**config.mk**
```make
export PLATFORM = asap7
export DESIGN_NAME = cpu_control_unit_flat
export DESIGN_NICKNAME = d
export VERILOG_FILES = /design/src/rtl/cpu_control_unit_if.sv /design/src/rtl/cpu_control_unit.sv /design/src/flat_wrapper.sv
export SDC_FILE = /design/constraint.sdc
export NUM_CORES = 1
export LEC_CHECK = 0
export ABC_AREA = 1
export BUFFER_PORTS_ARGS = -buffer_cell BUFx2_ASAP7_75t_R
export CAP_MARGIN = 10
export CELL_PAD_IN_SITES_DETAIL_PLACEMENT = 1
export CELL_PAD_IN_SITES_GLOBAL_PLACEMENT = 1
export CORE_MARGIN = 2
export CORE_UTILIZATION = 35
export CORNER = WC
export CTS_CLUSTER_SIZE = 30
export DETAILED_ROUTE_END_ITERATION = 12
export GPL_TIMING_DRIVEN = 0
export PLACE_DENSITY_LB_ADDON = 0.1
export SLEW_MARGIN = 20
export SYNTH_ARGS = -nofsm -noshare
export SYNTH_HDL_FRONTEND = slang
export SYNTH_SLANG_ARGS = --single-unit
```
**constraint.sdc**
```tcl
# times in ps, capacitances in fF
create_clock -name clk -period 455 [get_ports clk]
set_input_delay 45.5 -clock clk [delete_from_list [all_inputs] [get_ports clk]]
set_output_delay 45.5 -clock clk [all_outputs]
set_load 5 [all_outputs]
```
**src/rtl/cpu_control_unit_if.sv**
```systemverilog
// Strobe and status bundle between the control unit and the datapath.
// CU_SINGLE_STEP_EN adds the step input used by the single-step PAUSE state.
interface cpu_control_unit_if;
  logic [31:0] ir;
  logic con;
  logic stop;
`ifdef CU_SINGLE_STEP_EN
  logic step;
`endif
  logic [7:0] bus_out;
  logic [11:0] reg_en;
  logic [5:0] gr_ctl;
  logic read;
  logic write;
  logic [11:0] alu_op;
  logic run;

`ifdef CU_SINGLE_STEP_EN
  modport master (
    input ir, con, stop, step,
    output bus_out, reg_en, gr_ctl,
    output read, write, alu_op, run
  );
  modport slave (
    output ir, con, stop, step,
    input bus_out, reg_en, gr_ctl,
    input read, write, alu_op, run
  );
`else
  modport master (
    input ir, con, stop,
    output bus_out, reg_en, gr_ctl,
    output read, write, alu_op, run
  );
  modport slave (
    output ir, con, stop,
    input bus_out, reg_en, gr_ctl,
    input read, write, alu_op, run
  );
`endif
endinterface

```
**src/rtl/cpu_control_unit.sv**
```systemverilog
// Hardwired Moore sequencer: fetch T0-T2, execute T3-T7, memory steps held MEM_WAIT cycles.
// Optional CU_SINGLE_STEP_EN: PAUSE after each instruction until a step rising edge.
module cpu_control_unit #(
  parameter int MEM_WAIT = 1
) (
  input logic clk,
  input logic clr,
  cpu_control_unit_if.master cu
);
  typedef enum logic [3:0] {
    S_RESET, S_T0, S_T1, S_T2, S_T3,
    S_T4, S_T5, S_T6, S_T7, S_HALT
`ifdef CU_SINGLE_STEP_EN
    , S_PAUSE
`endif
  } state_t;

  localparam int B_C = 7;
  localparam int B_IN = 6;
  localparam int B_MDR = 5;
  localparam int B_PC = 4;
  localparam int B_ZLO = 3;
  localparam int B_ZHI = 2;
  localparam int B_LO = 1;
  localparam int B_HI = 0;

  localparam int E_MAR = 11;
  localparam int E_PC = 10;
  localparam int E_MDR = 9;
  localparam int E_IR = 8;
  localparam int E_Y = 7;
  localparam int E_INC = 6;
  localparam int E_HI = 5;
  localparam int E_LO = 4;
  localparam int E_OUT = 2;
  localparam int E_Z = 1;
  localparam int E_CON = 0;

  localparam int G_A = 5;
  localparam int G_B = 4;
  localparam int G_C = 3;
  localparam int G_RIN = 2;
  localparam int G_ROUT = 1;
  localparam int G_BA = 0;

  localparam logic [2:0] LAST = 3'(MEM_WAIT - 1);

  state_t state, nxt;
  logic [2:0] cnt, cnt_d;
  logic mem_st, wait_done;

  logic [4:0] op;
  logic unused_ir;
  assign op = cu.ir[31:27];
  assign unused_ir = ^cu.ir[26:0];

  logic c_ld, c_ldi, c_st, c_addr;
  logic c_rop, c_imm, c_alu, c_md, c_nn;
  logic c_br, c_jr, c_in, c_out;
  logic c_hi, c_lo, c_halt;

  assign c_ld = op == 5'd0;
  assign c_ldi = op == 5'd1;
  assign c_st = op == 5'd2;
  assign c_addr = c_ld | c_ldi | c_st;
  assign c_rop = op >= 5'd3 && op <= 5'd10;
  assign c_imm = op >= 5'd11 && op <= 5'd13;
  assign c_alu = c_rop | c_imm;
  assign c_md = op == 5'd14 || op == 5'd15;
  assign c_nn = op == 5'd16 || op == 5'd17;
  assign c_br = op == 5'd18;
  assign c_jr = op == 5'd19;
  assign c_in = op == 5'd20;
  assign c_out = op == 5'd21;
  assign c_hi = op == 5'd22;
  assign c_lo = op == 5'd23;
  assign c_halt = op == 5'd25;

  function automatic logic [11:0] alu_sel(
    input logic [4:0] o
  );
    logic [11:0] a;
    a = '0;
    case (o)
      5'd3, 5'd11: a[0] = 1'b1;
      5'd4: a[1] = 1'b1;
      5'd14: a[2] = 1'b1;
      5'd15: a[3] = 1'b1;
      5'd9, 5'd12: a[4] = 1'b1;
      5'd10, 5'd13: a[5] = 1'b1;
      5'd5: a[6] = 1'b1;
      5'd6: a[7] = 1'b1;
      5'd7: a[8] = 1'b1;
      5'd8: a[9] = 1'b1;
      5'd16: a[10] = 1'b1;
      5'd17: a[11] = 1'b1;
      default: a = '0;
    endcase
    return a;
  endfunction

  logic [11:0] op_alu;
  assign op_alu = alu_sel(op);

  assign mem_st = state == S_T1
    || (state == S_T6 && c_ld)
    || (state == S_T7 && c_st);
  assign wait_done = cnt == LAST;
  // counter only advances while a memory step is still holding
  assign cnt_d = (mem_st && !wait_done) ?
    cnt + 3'd1 : 3'd0;

`ifdef CU_SINGLE_STEP_EN
  logic step_q, step_rise;
  always_ff @(posedge clk or posedge clr) begin
    if (clr) step_q <= 1'b0;
    else step_q <= cu.step;
  end
  assign step_rise = cu.step & ~step_q;
  localparam state_t S_FIN = S_PAUSE;
`else
  localparam state_t S_FIN = S_T0;
`endif

  always_ff @(posedge clk or posedge clr) begin
    if (clr) begin
      state <= S_RESET;
      cnt <= '0;
    end else begin
      state <= nxt;
      cnt <= cnt_d;
    end
  end

  always_comb begin
    nxt = state;
    unique case (state)
      S_RESET: nxt = S_T0;
      S_T0: nxt = cu.stop ? S_HALT : S_T1;
      S_T1: nxt = wait_done ? S_T2 : S_T1;
      S_T2: nxt = S_T3;
      S_T3: begin
        unique case (1'b1)
          c_halt: nxt = S_HALT;
          c_addr, c_alu, c_md, c_nn, c_br:
            nxt = S_T4;
          default: nxt = S_FIN;
        endcase
      end
      S_T4: nxt = c_nn ? S_FIN : S_T5;
      S_T5: nxt = (c_ld | c_st | c_md | c_br) ?
        S_T6 : S_FIN;
      S_T6: begin
        if (c_ld) nxt = wait_done ? S_T7 : S_T6;
        else if (c_st) nxt = S_T7;
        else nxt = S_FIN;
      end
      S_T7: nxt = (c_st && !wait_done) ?
        S_T7 : S_FIN;
      S_HALT: nxt = S_HALT;
`ifdef CU_SINGLE_STEP_EN
      S_PAUSE: nxt = step_rise ? S_T0 : S_PAUSE;
`endif
      default: nxt = S_RESET;
    endcase
  end

  logic [7:0] bus;
  logic [11:0] en;
  logic [5:0] gr;
  logic [11:0] alu;
  logic rd, wr, run;

  always_comb begin
    bus = '0;
    en = '0;
    gr = '0;
    alu = '0;
    rd = 1'b0;
    wr = 1'b0;
    run = state != S_RESET && state != S_HALT;
    unique case (state)
      S_T0: begin
        bus[B_PC] = 1'b1;
        en[E_MAR] = 1'b1;
        en[E_INC] = 1'b1;
        en[E_Z] = 1'b1;
      end
      S_T1: begin
        bus[B_ZLO] = 1'b1;
        rd = 1'b1;
        en[E_MDR] = 1'b1;
        en[E_PC] = wait_done;
      end
      S_T2: begin
        bus[B_MDR] = 1'b1;
        en[E_IR] = 1'b1;
      end
      S_T3: begin
        unique case (1'b1)
          c_addr: begin
            gr[G_B] = 1'b1;
            gr[G_BA] = 1'b1;
            en[E_Y] = 1'b1;
          end
          c_alu: begin
            gr[G_B] = 1'b1;
            gr[G_ROUT] = 1'b1;
            en[E_Y] = 1'b1;
          end
          c_md: begin
            gr[G_A] = 1'b1;
            gr[G_ROUT] = 1'b1;
            en[E_Y] = 1'b1;
          end
          c_nn: begin
            gr[G_B] = 1'b1;
            gr[G_ROUT] = 1'b1;
            alu = op_alu;
            en[E_Z] = 1'b1;
          end
          c_br: begin
            gr[G_A] = 1'b1;
            gr[G_ROUT] = 1'b1;
            en[E_CON] = 1'b1;
          end
          c_jr: begin
            gr[G_A] = 1'b1;
            gr[G_ROUT] = 1'b1;
            en[E_PC] = 1'b1;
          end
          c_in: begin
            bus[B_IN] = 1'b1;
            gr[G_A] = 1'b1;
            gr[G_RIN] = 1'b1;
          end
          c_out: begin
            gr[G_A] = 1'b1;
            gr[G_ROUT] = 1'b1;
            en[E_OUT] = 1'b1;
          end
          c_hi: begin
            bus[B_HI] = 1'b1;
            gr[G_A] = 1'b1;
            gr[G_RIN] = 1'b1;
          end
          c_lo: begin
            bus[B_LO] = 1'b1;
            gr[G_A] = 1'b1;
            gr[G_RIN] = 1'b1;
          end
          default: ;
        endcase
      end
      S_T4: begin
        unique case (1'b1)
          c_addr, c_imm: begin
            bus[B_C] = 1'b1;
            alu = c_addr ? 12'h001 : op_alu;
            en[E_Z] = 1'b1;
          end
          c_rop: begin
            gr[G_C] = 1'b1;
            gr[G_ROUT] = 1'b1;
            alu = op_alu;
            en[E_Z] = 1'b1;
          end
          c_md: begin
            gr[G_B] = 1'b1;
            gr[G_ROUT] = 1'b1;
            alu = op_alu;
            en[E_Z] = 1'b1;
          end
          c_nn: begin
            bus[B_ZLO] = 1'b1;
            gr[G_A] = 1'b1;
            gr[G_RIN] = 1'b1;
          end
          c_br: begin
            bus[B_PC] = 1'b1;
            en[E_Y] = 1'b1;
          end
          default: ;
        endcase
      end
      S_T5: begin
        unique case (1'b1)
          c_ld, c_st: begin
            bus[B_ZLO] = 1'b1;
            en[E_MAR] = 1'b1;
          end
          c_ldi, c_alu: begin
            bus[B_ZLO] = 1'b1;
            gr[G_A] = 1'b1;
            gr[G_RIN] = 1'b1;
          end
          c_md: begin
            bus[B_ZLO] = 1'b1;
            en[E_LO] = 1'b1;
          end
          c_br: begin
            bus[B_C] = 1'b1;
            alu[0] = 1'b1;
            en[E_Z] = 1'b1;
          end
          default: ;
        endcase
      end
      S_T6: begin
        unique case (1'b1)
          c_ld: begin
            rd = 1'b1;
            en[E_MDR] = 1'b1;
          end
          c_st: begin
            gr[G_A] = 1'b1;
            gr[G_ROUT] = 1'b1;
            en[E_MDR] = 1'b1;
          end
          c_md: begin
            bus[B_ZHI] = 1'b1;
            en[E_HI] = 1'b1;
          end
          c_br: begin
            bus[B_ZLO] = 1'b1;
            en[E_PC] = cu.con;
          end
          default: ;
        endcase
      end
      S_T7: begin
        if (c_ld) begin
          bus[B_MDR] = 1'b1;
          gr[G_A] = 1'b1;
          gr[G_RIN] = 1'b1;
        end else if (c_st) begin
          wr = 1'b1;
        end
      end
      default: ;
    endcase
  end

  assign cu.bus_out = bus;
  assign cu.reg_en = en;
  assign cu.gr_ctl = gr;
  assign cu.read = rd;
  assign cu.write = wr;
  assign cu.alu_op = alu;
  assign cu.run = run;
endmodule

```
**src/flat_wrapper.sv**
```systemverilog
// flat-port wrapper written by rule: the top's interface ports become plain ports
module cpu_control_unit_flat 
#(
  parameter int MEM_WAIT = 1
)
  (clk, clr, cu_ir, cu_con, cu_stop, cu_bus_out, cu_reg_en, cu_gr_ctl, cu_read, cu_write, cu_alu_op, cu_run);
  cpu_control_unit_if cu_i ();
  input logic clk;
  input logic clr;
  input wire logic [$bits(cu_i.ir)-1:0] cu_ir;
  input wire logic [$bits(cu_i.con)-1:0] cu_con;
  input wire logic [$bits(cu_i.stop)-1:0] cu_stop;
  output wire logic [$bits(cu_i.bus_out)-1:0] cu_bus_out;
  output wire logic [$bits(cu_i.reg_en)-1:0] cu_reg_en;
  output wire logic [$bits(cu_i.gr_ctl)-1:0] cu_gr_ctl;
  output wire logic [$bits(cu_i.read)-1:0] cu_read;
  output wire logic [$bits(cu_i.write)-1:0] cu_write;
  output wire logic [$bits(cu_i.alu_op)-1:0] cu_alu_op;
  output wire logic [$bits(cu_i.run)-1:0] cu_run;
  assign cu_i.ir = cu_ir;
  assign cu_i.con = cu_con;
  assign cu_i.stop = cu_stop;
  assign cu_bus_out = cu_i.bus_out;
  assign cu_reg_en = cu_i.reg_en;
  assign cu_gr_ctl = cu_i.gr_ctl;
  assign cu_read = cu_i.read;
  assign cu_write = cu_i.write;
  assign cu_alu_op = cu_i.alu_op;
  assign cu_run = cu_i.run;
  cpu_control_unit #(.MEM_WAIT(MEM_WAIT)) u_core (.clk(clk), .clr(clr), .cu(cu_i));
endmodule
```
==> run_results.csv, run 1 <==
group,metric,value,unit
clocking,clkTransAtPathRegs,26,ps
critical_path,crit_slowest_cell,"DFFASRHQNx1",
critical_path,r2r_start,"u_core.state[1]",
grt,grt_overflow,0,
power,vdd_ir_drop_max,1400,uV
critical_path,crit_chain,"NAND2x2, INVx3, NAND2x2, NOR2x2, AND2x2, OR3x1, BUFx3",
final_layout,syn_to_final_growth,47.3,%
sta,setup_viol,11,
sta,slew-limit-headroom,0.688,
synth,synth_flop_cell,"DFFASRHQNx1",
synth,synthCells,194,
placed_design,dp.cells,302,
die,core,58.0,um2
power,p_per_area,6250,nW/um2
final_layout,drive_above_1_share,0.556,
placed_design,place_area,26.2,um2
placed_design,gp_congestion,0.552,
final_layout,final_util,0.533,
critical_path,crit_fanout,4,
sta,timing.final.crit_period,468,ps
power,p_int,0.0918,mW
clocking,clkSinkCount,7,
sta,layout_setup_ws,-13.1,ps
power,combPwrFrac,0.833,
die,die_area,138,um2
final_layout,instances_no_fill,340,
sta,hold_viol_final,0,
synth,synth.top_cell.area_share,0.138,
detailed_routing,post_drt_wl_per_cell,1.99,um
status,status,"finished, violations left",
clocking,cts_tree,"built",
detailed_routing,drtAntennaViolNets,0,
critical_path,arrival,423,ps
sta,finClkSkew,3.65,ps
synth,syn_area,21.0,um2
grt,grt_usage,0.0590,
detailed_routing,drt_wl_total,675,um
power,pwr-share-clk,0.065,
power,p_sw,0.101,mW
clocking,clockRootBuffer,"BUFx2",
detailed_routing,via_per_inst,5.91,
die,io-pin-count,77,
flow_run,max-cap-violations,0,
synth,ys_top_cells_by_count,"33 x NOR2x1, 22 x INVx1, 21 x NAND2x1, 11 x AND3x1, 9 x AND2x2",
final_layout,antennaDiodeCount,0,
final_layout,layout.nets,321,
placed_design,dp_slack,-11.4,ps
clocking,clock_path_buffers,2,
sta,timing.final.max_slew_violations,0,
placed_design,hpwl,509,um
power,p_leak,459,nW
die,die_x,11.7,um
grt,grt_pass1_wl,1030,um
critical_path,critical_path_class,"reg -> out",
synth,synth_seq_cells,7,
power,pwr-share-seq,0.102,
critical_path,crit_start,"u_core.state[1]",
status,violations,"negative setup slack",
sta,tightest_slew,99.9,ps
grt,first_global_vias,1936,
min_path,worst_hold_path_type,"in -> async",
synth,synth_warnings,1,
synth,ys_async_sr_fraction,1.00,
synth,synth_cell_types,34,
critical_path,crit_buf_inv,2,
critical_path,worstSetupStartpointType,"flip-flop",
placed_design,portBuffers,46,
sta,holdWs,7.61,ps
critical_path,cp-end-kind,"primary output",
synth,yosysTopAreaCell,"NOR2x1",
grt,grt_start_max_net_pins,11,
sta,period_share,1.03,
die,initial_core_util,0.362,
synth,syn_avg_cell_area,0.108,um2
die,rows,28,
clocking,cts_inserted_buffers,3,
detailed_routing,drc,0,
power,swShare,0.522,
synth,yosysMostFrequentCell,"NOR2x1",
detailed_routing,num_vias,2011,
sta,fmax,2140,MHz
detailed_routing,dr.pass1.iters,3,
synth,netlist_top_cells_area,"NOR2x1 14%, DFFASRHQNx1 13%, NAND2x1 8.8%",
clocking,cts_hold_buf,0,
clocking,insertion_delay,56,ps
synth,ys_seq_area_frac,0.126,
critical_path,timing.critical_path.mode_cell,"NAND2x2",
final_layout,fin_area,30.9,um2
sta,rsz0062_at_grt,"yes",
critical_path,slowest_delay,121,ps
critical_path,critical_path.top_delay_family,"simple AND/OR/NAND/NOR gates",
detailed_routing,drtIter0Drc,39,
clocking,h-tree-depth,1,
die,die_h,11.7,um
critical_path,required,410,ps
[stage by stage]
stage	TNS (ps)	power, mW
2_1_floorplan	0	0.114
3_3_place_gp	-35.5	0.139
3_5_place_dp	-38.4	0.139
4_1_cts	-54.1	0.188
5_1_grt	-230	0.201
6_report	-68.5	0.193
[cells by family (layout without fill, tap and decap cells)]
logic type / Yosys count / count (layout) / synth area share
and+or+nand+nor: 110 / 110 / 0.555
AOI/OAI and AO/OA: 36 / 36 / 0.193
other: 2 / 8 / 0.00417
buffers and inverters: 38 / 122 / 0.114
DFF: 7 / 7 / 0.126
xor gates and xnor gates: 1 / 1 / 0.00764
[routing by layer]
metal / wire length [um] / track usage / vias up
M3: 319 / 0.118 / 88
M5: 18 / 0.0107 / 0
M1: - / - / 801
M7: 0 / 0 / -
M6: 0 / 0 / 0
M4: 63 / 0.0258 / 21
M2: 274 / 0.130 / 1101
[power by group through the flow]
stage | clock [mW] | sequential [mW] | combinational, mW
after floorplan | 0 | 0.0205 | 0.0933
after global placement | 0 | 0.0210 | 0.118
after detailed placement | 0 | 0.0211 | 0.118
after CTS | 0.0129 | 0.0196 | 0.155
after global routing | 0.0133 | 0.0198 | 0.168
final | 0.0126 | 0.0196 | 0.161
[worst reg2reg max path: cells and delay by family (launching register included)]
family / cells / stage delay, ps
buffers and inverters: 4 / 133
flip-flops: 1 / 121
AND/OR/NAND/NOR: 3 / 69
AO/OA/AOI/OAI: 2 / 57
[cells in the final DEF (no fill, tap or decap), types with 2 or more instances in the layout]
cell	netlist	layout
AND2x2	9	9
AND2x4	2	2
AND3x1	11	8
AND3x2	1	3
AND4x1	2	2
AO21x1	7	7
AO32x1	3	3
AOI211x1	2	2
AOI21x1	3	3
AOI22x1	2	2
BUFx2	3	51
BUFx3	1	31
BUFx6f	4	10
DFFASRHQNx1	7	7
INVx1	22	15
INVx2	6	9
INVx3	1	4
NAND2x1	21	17
NAND2x2	7	11
NAND3x1	7	7
NAND3x2	2	2
NOR2x1	33	25
NOR2x2	3	11
NOR3x1	4	4
OA211x2	3	3
OA21x2	8	8
OAI21x1	8	8
OR3x1	5	5
OR4x1	2	2
TIEHIx1	1	7
[path summary, 6_finish.rpt]
check	cells past startpoint	slack [ps]	endpoint
worst min-delay path	2	8	u_core.state[2]
worst max-delay path	7	-13	cu_gr_ctl[4]
worst min register to register	3	117	u_core.cnt[1]
min in group clk	3	33	u_core.state[1]
worst max register to register	9	49	u_core.cnt[1]
max in group asynchronous	2	420	u_core.state[1]
[cell type report]
type                       count  area, um2
inverter                      29       1.56
clock buffer                   4      0.292
fill                         483       27.1
buffer                         9       1.02
tap                           56       1.63
timing repair buffer          80       6.69
tie                            8      0.350
multi-input combinational    147       16.7
sequential                     7       2.65
[timing repair]
item,CTS,global route
setup buffers,30,5
gates resized for setup,49,17
pin swaps,11,9
endpoints found under the setup margin,28,26
[registers in the layout, summed over array words and instances (netlist names)]
register,cells
u_core.state,4
u_core.cnt,3
(Power assumes the default switching activity.)
==> run 2: changes to the inputs <==
CTS_BUF_LIST = BUFx4_ASAP7_75t_R BUFx8_ASAP7_75t_R BUFx16f_ASAP7_75t_R   (was default)
GPL_TIMING_DRIVEN = default   (was 0)
PLACE_DENSITY = 0.94   (was default)
PLACE_DENSITY_LB_ADDON = default   (was 0.1)
==> run 2 against run 1 <==
Effect of this change:
- the flow still finishes with violations (negative setup slack)
- fmax decreased by 2.4%
- clock power increased by 40%
- flip-flop and latch count unchanged
- global-route usage increased by 0.17 points
- critical path depth unchanged
- cell area decreased by 1.6%
- die area unchanged
- critical path type unchanged
==> run_results.csv, run 2 (synthesized netlist as in run 1, its figures left out) <==
group,metric,value,unit
final_layout,instances_no_fill,337,
detailed_routing,drtAntennaViolNets,0,
grt,grt_usage,0.0607,
sta,layout_setup_ws,-24.4,ps
critical_path,critical_path_class,"reg -> out",
detailed_routing,drtIter0Drc,26,
die,initial_core_util,0.362,
grt,grt_overflow,0,
final_layout,largest_reg_flops,4,
critical_path,required,410,ps
clocking,cts_inserted_buffers,3,
sta,timing.final.max_slew_violations,0,
die,io-pin-count,77,
clocking,clockRootBuffer,"BUFx4",
sta,timing.final.crit_period,479,ps
critical_path,worstSetupStartpointType,"flip-flop",
power,p_leak,448,nW
final_layout,syn_to_final_growth,45.0,%
critical_path,r2r_cells,10,
final_layout,final_util,0.525,
critical_path,crit_chain,"NAND2x1, INVx2, NAND2x2, NOR2x1, AND2x2, OR3x1, BUFx3",
die,die_area,138,um2
detailed_routing,drt_wl_total,744,um
final_layout,mostFrequentLayoutCell,"BUFx2",
critical_path,r2r_end,"u_core.cnt[1]",
detailed_routing,post_drt_wl_per_cell,2.21,um
sta,period_share,1.05,
clocking,h-tree-depth,1,
sta,final.setup.tns,-231,ps
critical_path,arrival,434,ps
sta,rsz0062_at_grt,"yes",
final_layout,layout.nets,318,
critical_path,cp-end-kind,"primary output",
placed_design,dp.cells,305,
sta,finClkSkew,1.91,ps
placed_design,portBuffers,48,
detailed_routing,via_per_inst,6.23,
clocking,insertion_delay,66,ps
grt,first_global_vias,2003,
flow_run,max-cap-violations,0,
sta,slew-limit-headroom,0.712,
die,die_x,11.7,um
clocking,clkTransAtPathRegs,19,ps
clocking,clkSinkCount,7,
critical_path,crit_slowest_cell,"DFFASRHQNx1",
sta,tightest_slew,92.3,ps
sta,hold_viol_final,0,
status,violations,"negative setup slack",
min_path,worst_hold_path_type,"in -> async",
critical_path,slowest_delay,118,ps
detailed_routing,drc,0,
clocking,clock_path_buffers,2,
placed_design,dp_slack,10.4,ps
grt,grt_pass1_wl,1070,um
power,total_power,0.190,mW
die,core,58.0,um2
sta,fmax,2090,MHz
grt,grt_start_max_net_pins,11,
power,p_per_area,6240,nW/um2
final_layout,antennaDiodeCount,0,
die,die_h,11.7,um
placed_design,gp_congestion,0.541,
final_layout,regMostFlops,"u_core.state",
die,rows,28,
critical_path,r2r_start,"u_core.state[1]",
placed_design,hpwl,538,um
clocking,cts_tree,"built",
critical_path,r2r_slack,23,ps
final_layout,drive_above_1_share,0.527,
final_layout,final_cell_mix,"46 x BUFx2, 34 x BUFx3, 28 x NOR2x1",
final_layout,largestRegisters,"u_core.state x4, u_core.cnt x3",
sta,setup_viol,20,
detailed_routing,num_vias,2100,
detailed_routing,dr.pass1.iters,3,
critical_path,crit_fanout,4,
power,vdd_ir_drop_max,1220,uV
status,status,"finished, violations left",
==> run 2: cell types whose count changed in the layout (fill, tap and decap cells not counted), moves of 2 or more <==
cell	before	now
AND3x2	3	1
AND3x4	1	3
BUFx2	51	46
BUFx3	31	34
BUFx4	0	4
BUFx6f	10	6
INVx3	4	2
NAND2x1	17	20
NAND2x2	11	8
NOR2x1	25	28
NOR2x2	11	8
==> run 2: layout make-up <==
| type | count | area, um2 |
|---|---|---|
| repair buffers | 86 | 7.20 |
| multi-input cells | 147 | 16.6 |
| fillers | 444 | 27.6 |
| tie cells | 8 | 0.350 |
| flip-flops and latches | 7 | 2.65 |
| inverters | 29 | 1.56 |
| clock buffers | 4 | 0.408 |
| well taps | 56 | 1.63 |
==> run 2: how the worst max path moves through the flow <==
stage	start	endpoint	cells after the start
after floorplan	u_core.state[1]	cu_bus_out[3]	6
after global placement	u_core.state[1]	cu_bus_out[3]	7
after detailed placement	u_core.state[1]	cu_bus_out[3]	7
after CTS	u_core.state[1]	cu_gr_ctl[4]	7
after global routing	u_core.state[1]	cu_gr_ctl[5]	8
final	u_core.state[1]	cu_gr_ctl[4]	7
==> run 2: timing repair <==
action / 4_1_cts / 5_1_grt
pin swaps: 12 / 7
resized for setup: 42 / 23
hold endpoints to repair: 3 / 0
setup buffers: 15 / 12
endpoints found under the setup margin: 31 / 32
gates cloned: 0 / 0
hold buffers: 1 / 0
==> run 2: through the flow <==
stage               area [um2]  hold WS (ps)
finish                    30.4          23.3
global route              30.4          25.3
CTS                       29.0          24.2
detailed placement        26.1          73.7
global placement          26.1          72.9
floorplan                 21.2          40.0
==> run 2: critical path, delay by kind of cell, from the launching register on <==
kind / cells / cell delay [ps]
buf+inv: 2 / 63
flops: 1 / 118
simple gates: 5 / 184
==> run 2: layer usage <==
metal | vias up | track usage | routed length, um
M1 | 795 | - | -
M2 | 1160 | 0.116 | 247
M3 | 115 | 0.131 | 384
M4 | 30 | 0.0288 | 75
M5 | 0 | 0.0179 | 36
M6 | 0 | 0 | 0
M7 | - | 0 | 0
==> run 2: report_power, final <==
| group | internal (mW) | switching, mW |
|---|---|---|
| Clock | 0.0122 | 0.00538 |
| Combinational | 0.0639 | 0.0889 |
| Sequential | 0.0160 | 0.00294 |
| Total | 0.0921 | 0.0972 |
==> run 3: changes to the inputs <==
ABC_AREA = default   (was 1)
CORE_UTILIZATION = 33   (was 35)
PLACE_DENSITY = 0.9   (was 0.94)
clock period = 528 ps   (was 455 ps; I/O delays follow)
==> run 3 against run 2 <==
Effect of this change:
- the flow now finishes without violations
- flip-flop and latch count stayed put
- register-to-register slack better by 110 ps
- routed wire length down 25%
- first-iteration DRC count increased to 2.7 times the previous value
- die area down 8.3%
- core utilization shrank 8.5 points
- worst hold slack worse by 17 ps
- setup slack better by 45 ps
==> run_results.csv, run 3 <==
group,metric,value,unit
status,status,"finished clean",
synth,syn_area,17.3,um2
sta,timing.final.crit_period,508,ps
clocking,clkTransAtPathRegs,18,ps
detailed_routing,drc,0,
final_layout,largestRegisters,"u_core.state x4, u_core.cnt x3",
sta,hold_viol_final,0,
sta,rsz0062_at_grt,"no",
detailed_routing,drtIter0Drc,69,
final_layout,final_util,0.440,
detailed_routing,drtAntennaViolNets,0,
synth,yosysTopAreaCell,"DFFASRHQNx1",
detailed_routing,via_per_inst,6.85,
flow_run,max-cap-violations,0,
placed_design,portBuffers,48,
sta,fmax,1970,MHz
final_layout,syn_to_final_growth,27.9,%
die,rows,26,
final_layout,n_fill_cell,378,
grt,grt_pass1_wl,868,um
synth,synth_seq_cells,7,
sta,period_share,0.961,
power,pwr-share-seq,0.146,
final_layout,largest_reg_flops,4,
detailed_routing,num_vias,1775,
final_layout,regMostFlops,"u_core.state",
critical_path,cp-end-kind,"primary output",
detailed_routing,wl_m3,267,um
power,pwr-share-clk,0.115,
die,io-pin-count,77,
detailed_routing,post_drt_wl_per_cell,2.15,um
synth,synth.top_cell.area_share,0.153,
detailed_routing,drt_wl_total,558,um
sta,layout_setup_ws,20.5,ps
power,p_per_area,5780,nW/um2
placed_design,hpwl,457,um
clocking,h-tree-depth,1,
sta,tightest_slew,112,ps
power,p_sw,0.0663,mW
critical_path,slowest_delay,115,ps
placed_design,dp_slack,70.1,ps
critical_path,critical_path_class,"reg -> out",
sta,timing.final.max_slew_violations,0,
clocking,insertion_delay,65,ps
synth,synthCells,158,
power,swShare,0.518,
power,combPwrFrac,0.739,
die,die_h,11.2,um
clocking,cts_tree,"built",
power,p_leak,305,nW
clocking,cts_hold_buf,0,
power,vdd_ir_drop_max,1510,uV
critical_path,crit_chain,"INVx2, AND4x2, AND3x1, AND2x2, BUFx2",
clocking,clockRootBuffer,"BUFx4",
critical_path,crit_fanout,14,
synth,synth_flop_cell,"DFFASRHQNx1",
clocking,cts_inserted_buffers,3,
final_layout,antennaDiodeCount,0,
grt,grt_usage,0.0524,
synth,netlist_top_cells_area,"DFFASRHQNx1 15%, AND2x2 10%, AND3x1 10%",
sta,finClkSkew,1.73,ps
final_layout,drive_above_1_share,0.493,
synth,syn_avg_cell_area,0.110,um2
clocking,clock_path_buffers,2,
placed_design,gp_congestion,0.556,
placed_design,dp.cells,255,
detailed_routing,wl_m2,207,um
final_layout,instances_no_fill,259,
die,die_x,11.2,um
final_layout,final_cell_mix,"53 x BUFx2, 20 x AND3x1, 20 x AND2x2",
detailed_routing,highest_layer,"M5",
final_layout,mostFrequentLayoutCell,"BUFx2",
sta,setup_viol,0,
synth,ys_seq_area_frac,0.153,
final_layout,fin_area,22.2,um2
placed_design,place_area,21.7,um2
grt,grt_overflow,0,
detailed_routing,dr.pass1.iters,4,
die,initial_core_util,0.344,
critical_path,arrival,455,ps
power,p_int,0.0614,mW
synth,ys_async_sr_fraction,1.00,
synth,synth_cell_types,34,
synth,ys_top_cells_by_count,"20 x AND2x2, 20 x AND3x1, 17 x AO21x1, 12 x AND4x1, 11 x INVx1",
critical_path,worstSetupStartpointType,"flip-flop",
detailed_routing,route.m4.wl,54,um
sta,final.setup.tns,0,ps
min_path,worst_hold_path_type,"in -> async",
critical_path,required,475,ps
die,core,50.4,um2
grt,first_global_vias,1655,
synth,synth_warnings,1,
final_layout,layout.nets,244,
clocking,clkSinkCount,7,
critical_path,crit_slowest_cell,"DFFASRHQNx1",
die,die_area,126,um2
grt,grt_start_max_net_pins,17,
sta,slew-limit-headroom,0.649,
## run 3: cell count changes after synthesis, moves of 7 or more
cell,delta
NAND2x1,-19
NOR2x1,-30
AND4x1,+10
INVx1,-11
NAND3x1,-7
AND3x1,+9
NAND2x2,-7
AO21x1,+10
AND2x2,+11
## run 3: metal layers
metal,track usage,up-vias
M1,-,673
M7,0,-
M2,0.114,937
M5,0.0152,0
M6,0,0
M3,0.105,139
M4,0.0199,26
## run 3: worst max-delay path, delay by kind of cell (launching register included)
family	cells	cell delay, ps
buf+inv	2	82
flops	1	115
simple gates	3	190
## run 3: kinds of logic (layout without fill, tap and decap cells)
logic type / after synthesis / after routing / share of synthesized area
compound gates: 40 / 40 / 0.258
xor+xnor: 4 / 4 / 0.0370
buf+inv: 27 / 70 / 0.105
flops: 7 / 7 / 0.153
other cells: 2 / 8 / 0.00505
simple gates: 78 / 78 / 0.441
## run 3: final timing paths
| check | startpoint | to | slack [ps] | cells after the start |
|---|---|---|---|---|
| worst max-delay path | u_core.state[2] | cu_bus_out[1] | 20 | 5 |
| worst min-delay path | clr | u_core.state[0] | 6 | 2 |
| worst max register to register | u_core.state[0] | u_core.cnt[2] | 137 | 5 |
| worst min register to register | u_core.cnt[2] | u_core.cnt[2] | 115 | 2 |
| max in group asynchronous | clr | u_core.state[2] | 499 | 2 |
| min in group clk | cu_stop | u_core.state[1] | 74 | 4 |
## run 3: repair_timing
action	4_1_cts	5_1_grt
setup endpoints to repair	4	0
resized for setup	1	0
setup buffers	0	0
## run 3: final cells by class
type	instances	area, um2	area share
clock buffers	4	0.408	0.0184
inverters	13	0.598	0.0270
multi-input cells	122	12.8	0.576
flip-flops and latches	7	2.65	0.120
well taps	52	1.52	0.0684
tie cells	8	0.350	0.0158
repair buffers	53	3.86	0.174
## run 3: per-stage QoR
stage / hold slack [ps] / total power [mW]
floorplan: 47.3 / 0.0934
global placement: 79.1 / 0.113
detailed placement: 80.8 / 0.114
CTS: 6.28 / 0.129
global route: 8.21 / 0.133
finish: 6.34 / 0.128
## run 3: power groups by stage
stage / registers (mW) / clock network [mW] / logic (mW)
6_report: 0.0187 / 0.0147 / 0.0946
5_1_grt: 0.0190 / 0.0155 / 0.0985
4_1_cts: 0.0186 / 0.0149 / 0.0951
3_5_place_dp: 0.0188 / 0 / 0.0948
3_3_place_gp: 0.0186 / 0 / 0.0940
2_1_floorplan: 0.0196 / 0 / 0.0738
